===== src/rtl/ray_step_generator_pkg.sv =====
// Shared constants and types for the ray-march point generator.
// Vectors are packed {x,y,z}, each lane 19-bit signed Q9.10.
package ray_step_generator_pkg;

  localparam int VECTOR_WIDTH = 57;
  localparam int COORD_WIDTH  = 19;
  localparam int FRAC_BITS    = 10;

  localparam int X_HI = 56;
  localparam int X_LO = 38;
  localparam int Y_HI = 37;
  localparam int Y_LO = 19;
  localparam int Z_HI = 18;
  localparam int Z_LO = 0;

  typedef enum logic {
    S_IDLE = 1'b0,
    S_EMIT = 1'b1
  } state_t;

  // Lane add: carry out of bit 18 is dropped, so each lane wraps.
  function automatic logic [COORD_WIDTH-1:0] lane_add(
    input logic [COORD_WIDTH-1:0] a,
    input logic [COORD_WIDTH-1:0] b
  );
    return a + b;
  endfunction

endpackage


===== src/rtl/ray_step_generator_vector_addition.sv =====
// Combinational lane-wise adder for packed {x,y,z} vectors.
// Lanes are independent: no carry crosses a lane boundary.
module vector_addition
  import ray_step_generator_pkg::*;
(
  input  logic [VECTOR_WIDTH-1:0] i_a,
  input  logic [VECTOR_WIDTH-1:0] i_b,
  output logic [VECTOR_WIDTH-1:0] o_sum
);

  always_comb begin
    o_sum = '0;
    o_sum[X_HI:X_LO] = lane_add(i_a[X_HI:X_LO], i_b[X_HI:X_LO]);
    o_sum[Y_HI:Y_LO] = lane_add(i_a[Y_HI:Y_LO], i_b[Y_HI:Y_LO]);
    o_sum[Z_HI:Z_LO] = lane_add(i_a[Z_HI:Z_LO], i_b[Z_HI:Z_LO]);
  end

endmodule


===== src/rtl/ray_step_generator.sv =====
// Ray-march point generator: emits origin + k*dir for k = 1..N,
// one point per output handshake, sharing a single vector adder.
module ray_step_generator
  import ray_step_generator_pkg::*;
#(
  parameter int STEP_W = 8
) (
  input  logic                    clk,
  input  logic                    rst,
  input  logic                    in_valid,
  output logic                    in_ready,
  input  logic [VECTOR_WIDTH-1:0] in_origin,
  input  logic [VECTOR_WIDTH-1:0] in_dir,
  input  logic [STEP_W-1:0]       in_steps,
  output logic                    out_valid,
  input  logic                    out_ready,
  output logic [VECTOR_WIDTH-1:0] out_point,
  output logic [STEP_W-1:0]       out_index,
  output logic                    out_last,
  output logic                    busy
);

  state_t                  r_state;
  logic [VECTOR_WIDTH-1:0] r_dir;
  logic [STEP_W-1:0]       r_n;

  logic [VECTOR_WIDTH-1:0] w_a;
  logic [VECTOR_WIDTH-1:0] w_b;
  logic [VECTOR_WIDTH-1:0] w_sum;
  logic [STEP_W-1:0]       w_next_idx;
  logic                    w_idle;

  assign w_idle     = (r_state == S_IDLE);
  assign in_ready   = w_idle;
  assign busy       = !w_idle;
  assign w_next_idx = out_index + STEP_W'(1);

  // First point comes from the request itself; later ones accumulate.
  assign w_a = w_idle ? in_origin : out_point;
  assign w_b = w_idle ? in_dir : r_dir;

  vector_addition u_vadd (
    .i_a  (w_a),
    .i_b  (w_b),
    .o_sum(w_sum)
  );

  always_ff @(posedge clk or posedge rst) begin
    if (rst) begin
      r_state   <= S_IDLE;
      r_dir     <= '0;
      r_n       <= '0;
      out_valid <= 1'b0;
      out_point <= '0;
      out_index <= '0;
      out_last  <= 1'b0;
    end else begin
      unique case (r_state)
        S_IDLE: begin
          if (in_valid && (in_steps != '0)) begin
            out_point <= w_sum;
            out_index <= STEP_W'(1);
            out_last  <= (in_steps == STEP_W'(1));
            out_valid <= 1'b1;
            r_dir     <= in_dir;
            r_n       <= in_steps;
            r_state   <= S_EMIT;
          end
        end
        S_EMIT: begin
          if (out_valid && out_ready) begin
            if (!out_last) begin
              out_point <= w_sum;
              out_index <= w_next_idx;
              out_last  <= (w_next_idx == r_n);
            end else begin
              out_valid <= 1'b0;
              out_last  <= 1'b0;
              r_state   <= S_IDLE;
            end
          end
        end
        default: r_state <= S_IDLE;
      endcase
    end
  end

endmodule

===== config.mk =====
export PLATFORM = ihp-sg13g2
export DESIGN_NAME = ray_step_generator
export DESIGN_NICKNAME = d
export VERILOG_FILES = /design/src/rtl/ray_step_generator_pkg.sv /design/src/rtl/ray_step_generator_vector_addition.sv /design/src/rtl/ray_step_generator.sv
export SDC_FILE = /design/constraint.sdc
export NUM_CORES = 1
export LEC_CHECK = 0
export BUFFER_PORTS_ARGS = -buffer_cell sg13g2_buf_1
export CAP_MARGIN = 20
export CELL_PAD_IN_SITES_DETAIL_PLACEMENT = 1
export CELL_PAD_IN_SITES_GLOBAL_PLACEMENT = 1
export CORE_UTILIZATION = 40
export CTS_CLUSTER_DIAMETER = 120
export DETAILED_ROUTE_END_ITERATION = 12
export GPL_TIMING_DRIVEN = 0
export PLACE_DENSITY_LB_ADDON = 0.1
export SETUP_SLACK_MARGIN = 0.1
export SYNTH_ARGS = -nofsm -noshare
export SYNTH_HDL_FRONTEND = slang
export SYNTH_SLANG_ARGS = --single-unit

===== constraint.sdc =====
create_clock -name clk -period 7.85 [get_ports clk]
set_input_delay 1.1775 -clock clk [delete_from_list [all_inputs] [get_ports clk]]
set_output_delay 1.1775 -clock clk [all_outputs]
set_load 0.1 [all_outputs]

Word-level counts from Yosys, hierarchy flattened
Cells that the tools add are included.
W data, S select, Z words.
{"block": "word_totals", "ff_bits": 133, "latch_bits": 0, "ram_bits": 0, "mem_bits_ro": 0, "inputBits": 126, "out_inout_bits": 69, "elab_cells": 47, "memories": 0}
{"block": "classes", "addsub": 4, "multipliers": 0, "div": 0, "n_lt_le_gt_ge": 0, "eq_ne": 6, "shift": 0, "muxes": 22, "bitwise_logic": 1, "reduce_logical": 7}
{"operator": "$mux W57", "count": 5}
{"operator": "$pmux W57 S2", "count": 1}
{"operator": "$add A19 B19 Y19", "count": 3}
{"operator": "$mux W8", "count": 3}
{"operator": "$pmux W8 S2", "count": 1}
{"operator": "$mux W1", "count": 9}
{"operator": "$add A8 B1 Y8 const B", "count": 1}
{"operator": "$eq A8 B1 Y1 const B", "count": 1}
{"operator": "$eq A8 B8 Y1", "count": 1}
{"operator": "$reduce_bool A8 Y1", "count": 1}
{"operator": "$pmux W1 S2", "count": 3}
{"operator": "$reduce_and A3 Y1", "count": 2}
{"operator": "$ne A2 B1 Y1 const B", "count": 2}
{"operator": "$ne A2 B2 Y1 const B", "count": 2}
{"operator": "$reduce_and A2 Y1", "count": 2}
{"operator": "$logic_and A1 B1 Y1", "count": 2}
{"operator": "$not A1 Y1", "count": 1}

Logic depth before layout (Yosys ltp)
Gate-level depths: netlist of the first run.
{"block": "depth", "word_depth": 5, "mapped_depth": 15, "mapped_depth_nobuf": 11}

By module
A second synthesis of the first run with hierarchy kept.
{"block": "unflattened", "cells_unflattened": 929, "hier_area_um2": 16826.2}
{"module": "ray_step_generator", "n_inst": 1, "cells_per_inst": 499, "area_per_inst_um2": 12317.9}
{"module": "vector_addition", "n_inst": 1, "cells_per_inst": 430, "area_per_inst_um2": 4508.3}

Worst setup path after synthesis of the first run
No wires, ideal clock.
{"block": "synth_path", "kind": "flip-flop to output port", "startpoint": "register r_state", "endpoint": "output port in_ready", "t_arrival_ns": 1.905, "required_ns": 6.673, "setup_slack_ns": 4.767, "path_stages_with_launch": 11, "n_path_buf": 9, "path_cell_list": "dfrbpq_1 -> buf_16 -> inv_8 -> buf_8 -> buf_4 -> buf_2 -> buf_1 -> buf_2 -> buf_2 -> buf_2 -> buf_1"}
{"block": "synth_between", "elab_chain_cells": 1}
{"item": "start: declaration", "line_no": "ray_step_generator.sv:23", "rtl": "state_t r_state;"}
{"item": "start signal: assignment", "line_no": "ray_step_generator.sv:50", "rtl": "r_state <= S_IDLE;"}
{"item": "start signal: assignment", "line_no": "ray_step_generator.sv:67", "rtl": "r_state <= S_EMIT;"}
{"item": "start signal: assignment", "line_no": "ray_step_generator.sv:79", "rtl": "r_state <= S_IDLE;"}
{"item": "$not A1 Y1 (no line)"}
{"item": "end: declaration", "line_no": "ray_step_generator.sv:11", "rtl": "output logic in_ready,"}
No other way between the ends.

Worst setup path after layout of the first run
Ends and elaborated chain as after synthesis.

==> impl_metrics.yaml, run 1 <==
global_routing:
  grt_max_degree: 17
  grt_pass1_wl_um: 93250
  grt_pass1_vias: 11480
  grt_overflow_total: 0
  antenna_found_initial: 0
  grtUsageTotal: 0.1286
setup_path:
  end_kind: "output pin"
  crit_chain: "buf_16 -> buf_1 -> inv_8 -> buf_8 -> buf_1 -> buf_4 -> buf_1 -> buf_2 -> buf_1 -> buf_1 -> buf_1 -> buf_2 -> buf_1 -> buf_2 -> buf_1 -> buf_2 -> buf_1 -> buf_1 -> buf_1"
  ff2ff_path_depth: 21
  cp_slowest_cell: "buf_1"
  regToRegSetupSlack_ns: 2.29
  arrival_ns: 5.01
  crit_family: "buffers and inverters"
  crit_cells: 19
  r2r_start: "r_state"
  worstPathRequired_ns: 6.67
  startpoint_type: "flip-flop"
  crit_fanout: 8
  crit_buf_inv: 19
  reg2reg_to: "out_point[20]"
  cp-endpoint: "in_ready"
  cp_common_cell: "buf_1"
  worst-setup-path-type: "flip-flop to output pin"
  critPathLaunch: "r_state"
  slowest_delay_ns: 0.42
detailed_routing:
  vias: 11310
  finalWirelength_um: 64650
  avgViaCountPerCell: 6.716
  ant_nets: 0
  dr.pass1.iters: 5
  drtIter0Drc: 799
  metal3_length_um: 29820
  drt-metal2-wl_um: 32430
  routed.top_layer: "Metal5"
  metal4_length_um: 2320
  drc_errors: 0
  wire_per_inst_um: 38.39
placed_design:
  dp_cells: 1630
  preCtsSetupSlack_ns: 1.995
  portBuffers: 191
  dp_hpwl_um: 51420
  place_area_um2: 21430
  gp_congestion: 0.5222
synth:
  synth.top_cells.by_area: "dfrbpq_1, mux2_1, xnor2_1"
  muxShareOfSynthArea: 0.09699
  synth-compound-area-share: 0.1864
  syn_inst: 1363
  synth.most_common_cell: "nor2_1"
  synthSimpleGateAreaFrac: 0.2060
  ys_types: 35
  yosysSeqAreaShare: 0.3343
  synth_comb_area_leader: "simple AND/OR/NAND/NOR gates"
  yosys.area.top_type: "dfrbpq_1"
  synth_top_area_frac: 0.3343
  synthesis.area_um2: 19490
  synth-xor-area-share: 0.1087
  synthTopCellsByCount: "nor2_1, dfrbpq_1, o21ai_1"
  syn_area_per_cell_um2: 14.30
  synth_fp_nets: 1489
  yosysWarnings: 1
  ys_ff_latch: 133
  ys.flop_type: "dfrbpq_1"
timing:
  layout_min_cycle_time_ns: 6.188
  layout_setup_ws_ns: 1.662
  slew_headroom: 0.8086
  drv_fanout: 1
  fmax_mhz: 161.6
  whs_ns: 0.2960
  fin_crit_sh: 0.7883
  tightest_slew_ns: 0.4799
  finalSetupViolations: 0
  fin_setup_tns_ns: 0
  finalMaxSlewViolations: 0
  fin_worst_skew_ns: 0.009333
  grt_setup_unrepaired: "false"
  finalHoldViolations: 0
status:
  violations: "max-fanout violations"
  outcome: "complete, but fails checks"
floorplan:
  core-area_um2: 48300
  tapCellCount: 0
  die_area_um2: 65410
  rows: 58
  die_y_um: 255.8
  die_x_um: 255.8
  start_util: 0.4036
  pin_count: 195
clock_network:
  cts_max_level: 5
  cts.sinks: 133
  clock-root-buffer: "buf_8"
  clock_path_buffers: 3
  ctsResizeCount: 0
  ctsHoldBuffers: 0
  clk_latency_ns: 0.37
  post-cts-setup-buffers: 0
  clkSlewWorstSetupHoldPaths_ns: 0.03
  cts_tree: "built"
  cts_buffers: 49
cells_and_area:
  diodes: 0
  fin_cells: 1684
  postLayoutCellArea_um2: 22960
  syn2layout_area_growth_pct: 17.80
  final_nets: 1807
  drive_gt1_frac: 0.06176
hold_path:
  hp-class: "flip-flop to flip-flop"
run:
  max_cap_viol_count: 0
power:
  vdd_ir_drop_max_uv: 3699
  leakagePower_nw: 1542
  power.density_nw_per_um2: 249.6
[worst reg2reg max path, stage by stage (launching register included)]
cell,delay [ns]
dfrbpq_1,0.22
buf_16,0.10
buf_1,0.34
buf_8,0.19
buf_1,0.26
buf_4,0.21
buf_1,0.30
buf_4,0.22
buf_1,0.31
buf_2,0.24
buf_1,0.32
buf_2,0.19
buf_1,0.24
buf_1,0.23
buf_1,0.30
buf_2,0.19
buf_1,0.30
buf_2,0.22
buf_1,0.31
buf_2,0.23
buf_1,0.34
a221oi_1,0.17
[worst min path at each step]
| stage | to | depth (start not counted) | startpoint | slack (ns) |
|---|---|---|---|---|
| 2_1_floorplan | r_dir[6] | 2 | r_dir[6] | 0.29 |
| 3_3_place_gp | out_point[44] | 2 | out_point[44] | 0.29 |
| 3_5_place_dp | out_point[44] | 2 | out_point[44] | 0.29 |
| 4_1_cts | out_point[44] | 2 | out_point[44] | 0.30 |
| 5_1_grt | out_point[44] | 2 | out_point[44] | 0.32 |
| 6_report | out_point[44] | 2 | out_point[44] | 0.30 |
[where the power goes]
group	switching, mW	internal [mW]	total [mW]
Clock	0.280	0.606	0.887
Sequential	0.222	1.38	1.60
Combinational	2.08	1.16	3.24
Total	2.58	3.15	5.73
[metal layers]
metal / global-route usage / up-vias
Metal5: 0 / -
Metal2: 0.3079 / 5505
Metal4: 0.005168 / 6
Metal1: - / 5511
Metal3: 0.2111 / 288
[cells in the final DEF, fill, tap and decap left out]
cell      Yosys  final
and2_1       37     37
nand3b_1      6      6
o21ai_1     133    133
buf_16        3     19
inv_1        58     63
inv_8         1      1
mux2_2        2      2
nand2_1      96     96
mux2_1      102    102
nor3_1       52     52
and3_1        4      4
a21oi_1     110    110
nand3_1      62     62
nor2b_1      13     13
a22oi_1      30     30
nor4_2        1      1
a21oi_2      11     11
or2_1        22     22
buf_8         3     36
buf_1        57    324
nand4_1      12     12
dfrbpq_1    133    133
or4_1         2      2
nor2_1      134    134
or3_1         6      6
a221oi_1     44     44
nor4_1       11     11
nor3_2        1      1
xor2_1       59     59
buf_4        12     12
buf_2        21     21
xnor2_1      87     87
nand2b_1     12     12
a21o_1       24     24
and4_1        2      2
[sequential cells by signal (all words and copies together), names as in the netlist]
register / flops
out_last: 1
out_index: 8
r_n: 8
out_valid: 1
r_state: 1
r_dir: 57
out_point: 57
[cell families (layout without fill, tap and decap cells)]
kind of cell | count (synthesis) | in the layout
xor gates and xnor gates | 146 | 146
muxes | 104 | 104
AOI/OAI and AO/OA | 352 | 352
and+or+nand+nor | 473 | 473
buffers and inverters | 155 | 476
DFF | 133 | 133
[final cells by class]
type                       instances  area (um2)
timing repair buffer             267        1938
multi-input combinational       1075       11660
fill                            3487       25340
inverter                          59       333.9
buffer                            96       985.2
clock inverter                     5       27.22
clock buffer                      49        1504
sequential                       133        6516
[metrics by stage]
step / power, mW / util
final: 5.732 / 0.4754
after global routing: 6.058 / 0.4754
after CTS: 5.714 / 0.4754
after detailed placement: 4.808 / 0.4437
after global placement: 4.649 / 0.4323
after floorplan: 3.946 / -
Note: power is estimated with default switching activity, not from simulation.
==> run 2, diff against run 1 <==
- clock period: 7.85 -> 5.69 ns (I/O delays scaled with it)
==> run 2 against run 1 <==
Compared with the run above: clock skew about the same; non-clock buffer count stayed put; final area about the same; the flow still finishes with violations (max-fanout violations); critical path depth up 3; die area unchanged; global-route usage stayed put; power up 38%; wire length is essentially flat.
==> impl_metrics.yaml, run 2 (same netlist as run 1, synthesis figures left out) <==
cells_and_area:
  drive_gt1_frac: 0.06532
  seqCellArea_um2: 6516
  mostFrequentLayoutCell: "buf_1"
  final_nets: 1807
  syn2layout_area_growth_pct: 17.85
  nFillCells: 3485
  multi_input_area_um2: 11660
  diodes: 0
  layout_common_cells: "buf_1, nor2_1, o21ai_1, dfrbpq_1, a21oi_1"
  largestRegisters: "out_point (57), r_dir (57)"
  fin_cells: 1684
power:
  power.density_nw_per_um2: 344.1
  comb_power_share: 0.566
  vdd_ir_drop_max_uv: 5048
  leakagePower_nw: 1542
  switching_share: 0.4506
  clockPowerShare: 0.155
  p_switching_mw: 3.562
  intPower_mw: 4.342
  seqPwrFrac: 0.280
setup_path:
  ff2ff_path_depth: 22
  worstPathRequired_ns: 5.90
  startpoint_type: "flip-flop"
  reg2reg_to: "out_point[1]"
  end_kind: "flip-flop"
  crit_fanout: 8
  r2r_start: "r_state"
  arrival_ns: 5.44
  worst-setup-path-type: "flip-flop to flip-flop"
  regToRegSetupSlack_ns: 0.46
detailed_routing:
  ant_nets: 0
  drtIter0Drc: 838
  metal3_length_um: 29830
  drc_errors: 0
  drt-metal2-wl_um: 32130
  dr.pass1.iters: 5
  wire_per_inst_um: 38.39
  avgViaCountPerCell: 6.735
  metal4_length_um: 2661
  finalWirelength_um: 64640
  vias: 11340
timing:
  fin_worst_skew_ns: 0.009474
  finalMaxSlewViolations: 0
  finalHoldViolations: 0
  fin_setup_tns_ns: 0
  layout_min_cycle_time_ns: 5.233
  fmax_mhz: 191.1
  grt_setup_unrepaired: "false"
  slew_headroom: 0.8079
  drv_fanout: 1
  fin_crit_sh: 0.9196
  finalSetupViolations: 0
  tightest_slew_ns: 0.4817
placed_design:
  dp_hpwl_um: 51420
  gp_congestion: 0.5222
  dp_cells: 1630
  portBuffers: 191
clock_network:
  cts_buffers: 49
  post-cts-setup-buffers: 0
  ctsHoldBuffers: 0
  cts_max_level: 5
  clock-root-buffer: "buf_8"
  clk_latency_ns: 0.37
  cts_tree: "built"
  clock_path_buffers: 3
  cts.sinks: 133
  clkSlewWorstSetupHoldPaths_ns: 0.02
run:
  max_cap_viol_count: 0
floorplan:
  rows: 58
  die_x_um: 255.8
  tapCellCount: 0
  pin_count: 195
  core-area_um2: 48300
  die_area_um2: 65410
  die_y_um: 255.8
  start_util: 0.4036
hold_path:
  holdPathStages: 2
  hp-class: "flip-flop to flip-flop"
  hold_start: "out_point[44]"
  hold_path_end: "out_point[44]"
status:
  violations: "max-fanout violations"
  outcome: "complete, but fails checks"
global_routing:
  grtUsageTotal: 0.1286
  grt_overflow_total: 0
  grt_max_degree: 17
  grt_pass1_vias: 11480
  grt_pass1_wl_um: 93250
  antenna_found_initial: 0
run 2: changes by cell type in the layout (fill, tap and decap cells not counted):
cell and change:
buf_1 -6, buf_2 +6
run 2: final cells by class:
cell class,count,area share
Sequential cell,133,0.2836
Clock inverter,5,0.001185
Inverter,59,0.01453
Clock buffer,49,0.06547
Multi-Input combinational cell,1075,0.5075
Buffer,96,0.04288
Timing Repair Buffer,267,0.08482
run 2: metal layers:
metal,global-route usage,share of wire,up-vias
Metal1,-,-,5510
Metal2,0.3079,0.50,5513
Metal3,0.2110,0.46,313
Metal4,0.005168,0.041,6
Metal5,0,0.00045,-
run 2: worst max-delay path by stage:
stage               startpoint       endpoint  slack [ns]  cells past startpoint
floorplan                  rst   out_index[0]        2.36                      1
global placement           rst         r_n[6]        0.97                      2
detailed placement     r_state  out_point[20]        0.11                     21
CTS                    r_state  out_point[35]        0.12                     21
global route           r_state  out_point[27]        0.18                     21
finish                 r_state   out_point[1]        0.46                     22
run 2: worst max-delay path, stage by stage (launching register included):
cell and delay (ns):
dfrbpq_1 0.22, buf_16 0.10, buf_2 0.21, buf_8 0.14, buf_1 0.25, buf_4 0.21
buf_1 0.31, buf_4 0.22, buf_1 0.32, buf_2 0.24, buf_1 0.32, buf_2 0.18
buf_1 0.23, nand2b_1 0.19, a22oi_1 0.12, buf_2 0.16, buf_1 0.32, buf_2 0.22
buf_1 0.35, buf_2 0.23, buf_1 0.30, nor2_1 0.10, a221oi_1 0.13
run 2: stage by stage:
stage               worst slack (ns)    util  instance area (um2)  hold WS [ns]  power, mW
floorplan                      2.356       -                19490        0.2910      5.444
CTS                           0.1181  0.4755                22970        0.2967      7.885
finish                        0.4572  0.4756                22970        0.2968      7.905
detailed placement            0.1094  0.4437                21430        0.2896      6.633
global placement              0.9733  0.4323                20880        0.2860      6.413
global route                  0.1831  0.4756                22970        0.3213      8.359
run 2: timing repair:
item,in CTS,in global routing
pin swaps,0,0
setup endpoints to repair,1,11
resized for setup,3,3
run 2: power by group through the flow:
stage	Combinational, mW	Sequential [mW]	Clock, mW
after floorplan	2.62	2.82	0
after global placement	4.19	2.22	0
after detailed placement	4.41	2.22	0
after CTS	4.45	2.21	1.23
after global routing	4.82	2.26	1.28
final	4.47	2.21	1.22
==> run 3, diff against run 2 <==
- PLACE_DENSITY: unset -> 0.8
- PLACE_DENSITY_LB_ADDON: 0.1 -> unset
==> run 3 against run 2 <==
Compared with the run above: the run still ends with max-fanout violations unresolved; critical endpoint is now in_ready; clock skew grew 0.011 ns; register-to-register slack gained 0.17 ns; final area is essentially flat; clock power is essentially flat; first-iteration DRC count shrank 6.0%; final cell count is essentially flat; critical path type is now flip-flop to output pin; utilization is essentially flat; die area is the same; hold slack lost 0.00064 ns; sequential share of layout area is essentially flat; largest cell class unchanged.
==> impl_metrics.yaml, run 3 (same netlist as run 1, synthesis figures left out) <==
clock_network:
  ctsHoldBuffers: 0
  clock_path_buffers: 3
  clk_latency_ns: 0.38
  cts_buffers: 49
  clkSlewWorstSetupHoldPaths_ns: 0.02
  clock-root-buffer: "buf_8"
  cts.sinks: 133
  cts_max_level: 5
  cts_tree: "built"
  post-cts-setup-buffers: 0
power:
  power.density_nw_per_um2: 344.6
  clockPowerShare: 0.154
  intPower_mw: 4.342
  seqPwrFrac: 0.279
  leakagePower_nw: 1551
  switching_share: 0.4515
  p_switching_mw: 3.575
  power_mw: 7.918
  comb_power_share: 0.567
  vdd_ir_drop_max_uv: 6512
detailed_routing:
  dr.pass1.iters: 5
  vias: 11680
  wire_per_inst_um: 38.33
  ant_nets: 0
  drc_errors: 0
  finalWirelength_um: 64590
  avgViaCountPerCell: 6.933
  drtIter0Drc: 788
setup_path:
  slowest_delay_ns: 0.30
  reg2reg_to: "out_point[20]"
  end_kind: "output pin"
  cp_slowest_cell: "buf_1"
  startpoint_type: "flip-flop"
  ff2ff_path_depth: 21
  critPathLaunch: "r_state"
  crit_family: "buffers and inverters"
  crit_buf_inv: 19
  cp_common_cell: "buf_2"
  worst-setup-path-type: "flip-flop to output pin"
  arrival_ns: 4.26
  crit_cells: 19
  worstPathRequired_ns: 4.84
  cp-endpoint: "in_ready"
  crit_chain: "buf_16 -> buf_2 -> inv_8 -> buf_8 -> buf_1 -> buf_4 -> buf_1 -> buf_2 -> buf_2 -> buf_1 -> buf_1 -> buf_2 -> buf_2 -> buf_2 -> buf_2 -> buf_2 -> buf_1 -> buf_1 -> buf_2"
  regToRegSetupSlack_ns: 0.63
  crit_fanout: 8
  r2r_start: "r_state"
placed_design:
  dp_cells: 1631
  gp_congestion: 0.5275
  dp_hpwl_um: 51350
  portBuffers: 191
  place_area_um2: 21440
  preCtsSetupSlack_ns: 0.2906
timing:
  grt_setup_unrepaired: "false"
  whs_ns: 0.2962
  slew_headroom: 0.8065
  layout_setup_ws_ns: 0.5813
  fin_setup_tns_ns: 0
  finalMaxSlewViolations: 0
  finalHoldViolations: 0
  tightest_slew_ns: 0.4851
  fin_crit_sh: 0.8978
  layout_min_cycle_time_ns: 5.109
  fin_worst_skew_ns: 0.02001
  drv_fanout: 1
  fmax_mhz: 195.7
  finalSetupViolations: 0
cells_and_area:
  final_core_util: 0.4757
  seqCellArea_um2: 6516
  largestRegisters: "out_point (57), r_dir (57)"
  syn2layout_area_growth_pct: 17.88
  multi_input_area_um2: 11660
  diodes: 0
  fin_cells: 1685
  nFillCells: 3440
  layout_common_cells: "buf_1, nor2_1, o21ai_1, dfrbpq_1, a21oi_1"
  mostFrequentLayoutCell: "buf_1"
  postLayoutCellArea_um2: 22980
  drive_gt1_frac: 0.06469
  final_nets: 1808
global_routing:
  grt_pass1_vias: 11510
  grt_overflow_total: 0
  antenna_found_initial: 0
  grt_max_degree: 17
  grtUsageTotal: 0.1288
  grt_pass1_wl_um: 94130
status:
  violations: "max-fanout violations"
  outcome: "complete, but fails checks"
floorplan:
  die_y_um: 255.8
  pin_count: 195
  die_area_um2: 65410
  die_x_um: 255.8
  rows: 58
  core-area_um2: 48300
  start_util: 0.4036
  tapCellCount: 0
run:
  max_cap_viol_count: 0
hold_path:
  hold_start: "out_point[48]"
  hp-class: "flip-flop to flip-flop"
==> run 3: cell count changes in the layout (fill, tap and decap cells not counted) <==
cell | previous run | this run
buf_1 | 318 | 320
buf_2 | 27 | 26
==> run 3: final cells by class <==
type	count	area share
flip-flops and latches	133	0.2835
inverters	59	0.01453
plain buffers	96	0.04287
repair buffers	268	0.08504
clock buffers	49	0.06546
clock inverters	5	0.001184
multi-input cells	1075	0.5074
==> run 3: worst min-delay path, delay by kind of cell (launching register included) <==
family / cells / cell delay, ns
flip-flops: 1 / 0.18
AO/OA/AOI/OAI: 1 / 0.04
AND/OR/NAND/NOR: 1 / 0.04
==> run 3: how the worst min path moves through the flow <==
| stage | endpoint | slack [ns] | cells past startpoint |
|---|---|---|---|
| after global placement | out_point[48] | 0.28 | 2 |
| final | out_point[48] | 0.30 | 2 |
| after floorplan | r_dir[6] | 0.29 | 2 |
| after CTS | out_point[48] | 0.30 | 2 |
| after detailed placement | out_point[48] | 0.29 | 2 |
| after global routing | out_point[48] | 0.32 | 2 |
==> run 3: power by group through the flow <==
stage / clock network, mW / logic [mW] / registers [mW]
2_1_floorplan: 0 / 2.62 / 2.82
3_3_place_gp: 0 / 4.14 / 2.21
3_5_place_dp: 0 / 4.40 / 2.21
4_1_cts: 1.22 / 4.44 / 2.21
5_1_grt: 1.27 / 4.83 / 2.25
6_report: 1.22 / 4.49 / 2.21
==> run 3: per-layer routing <==
layer / wire, um / global-route usage / part of all wire / up-vias
Metal1: - / - / - / 5534
Metal2: 32250 / 0.3223 / 0.50 / 5654
Metal3: 27790 / 0.1965 / 0.43 / 484
Metal4: 4416 / 0.01014 / 0.068 / 10
Metal5: 134 / 0 / 0.0021 / -
==> run 3: repair_timing <==
action | CTS | global route
gates resized for setup | 2 | 3
setup endpoints to repair | 1 | 7
hold endpoints to repair | 0 | 0
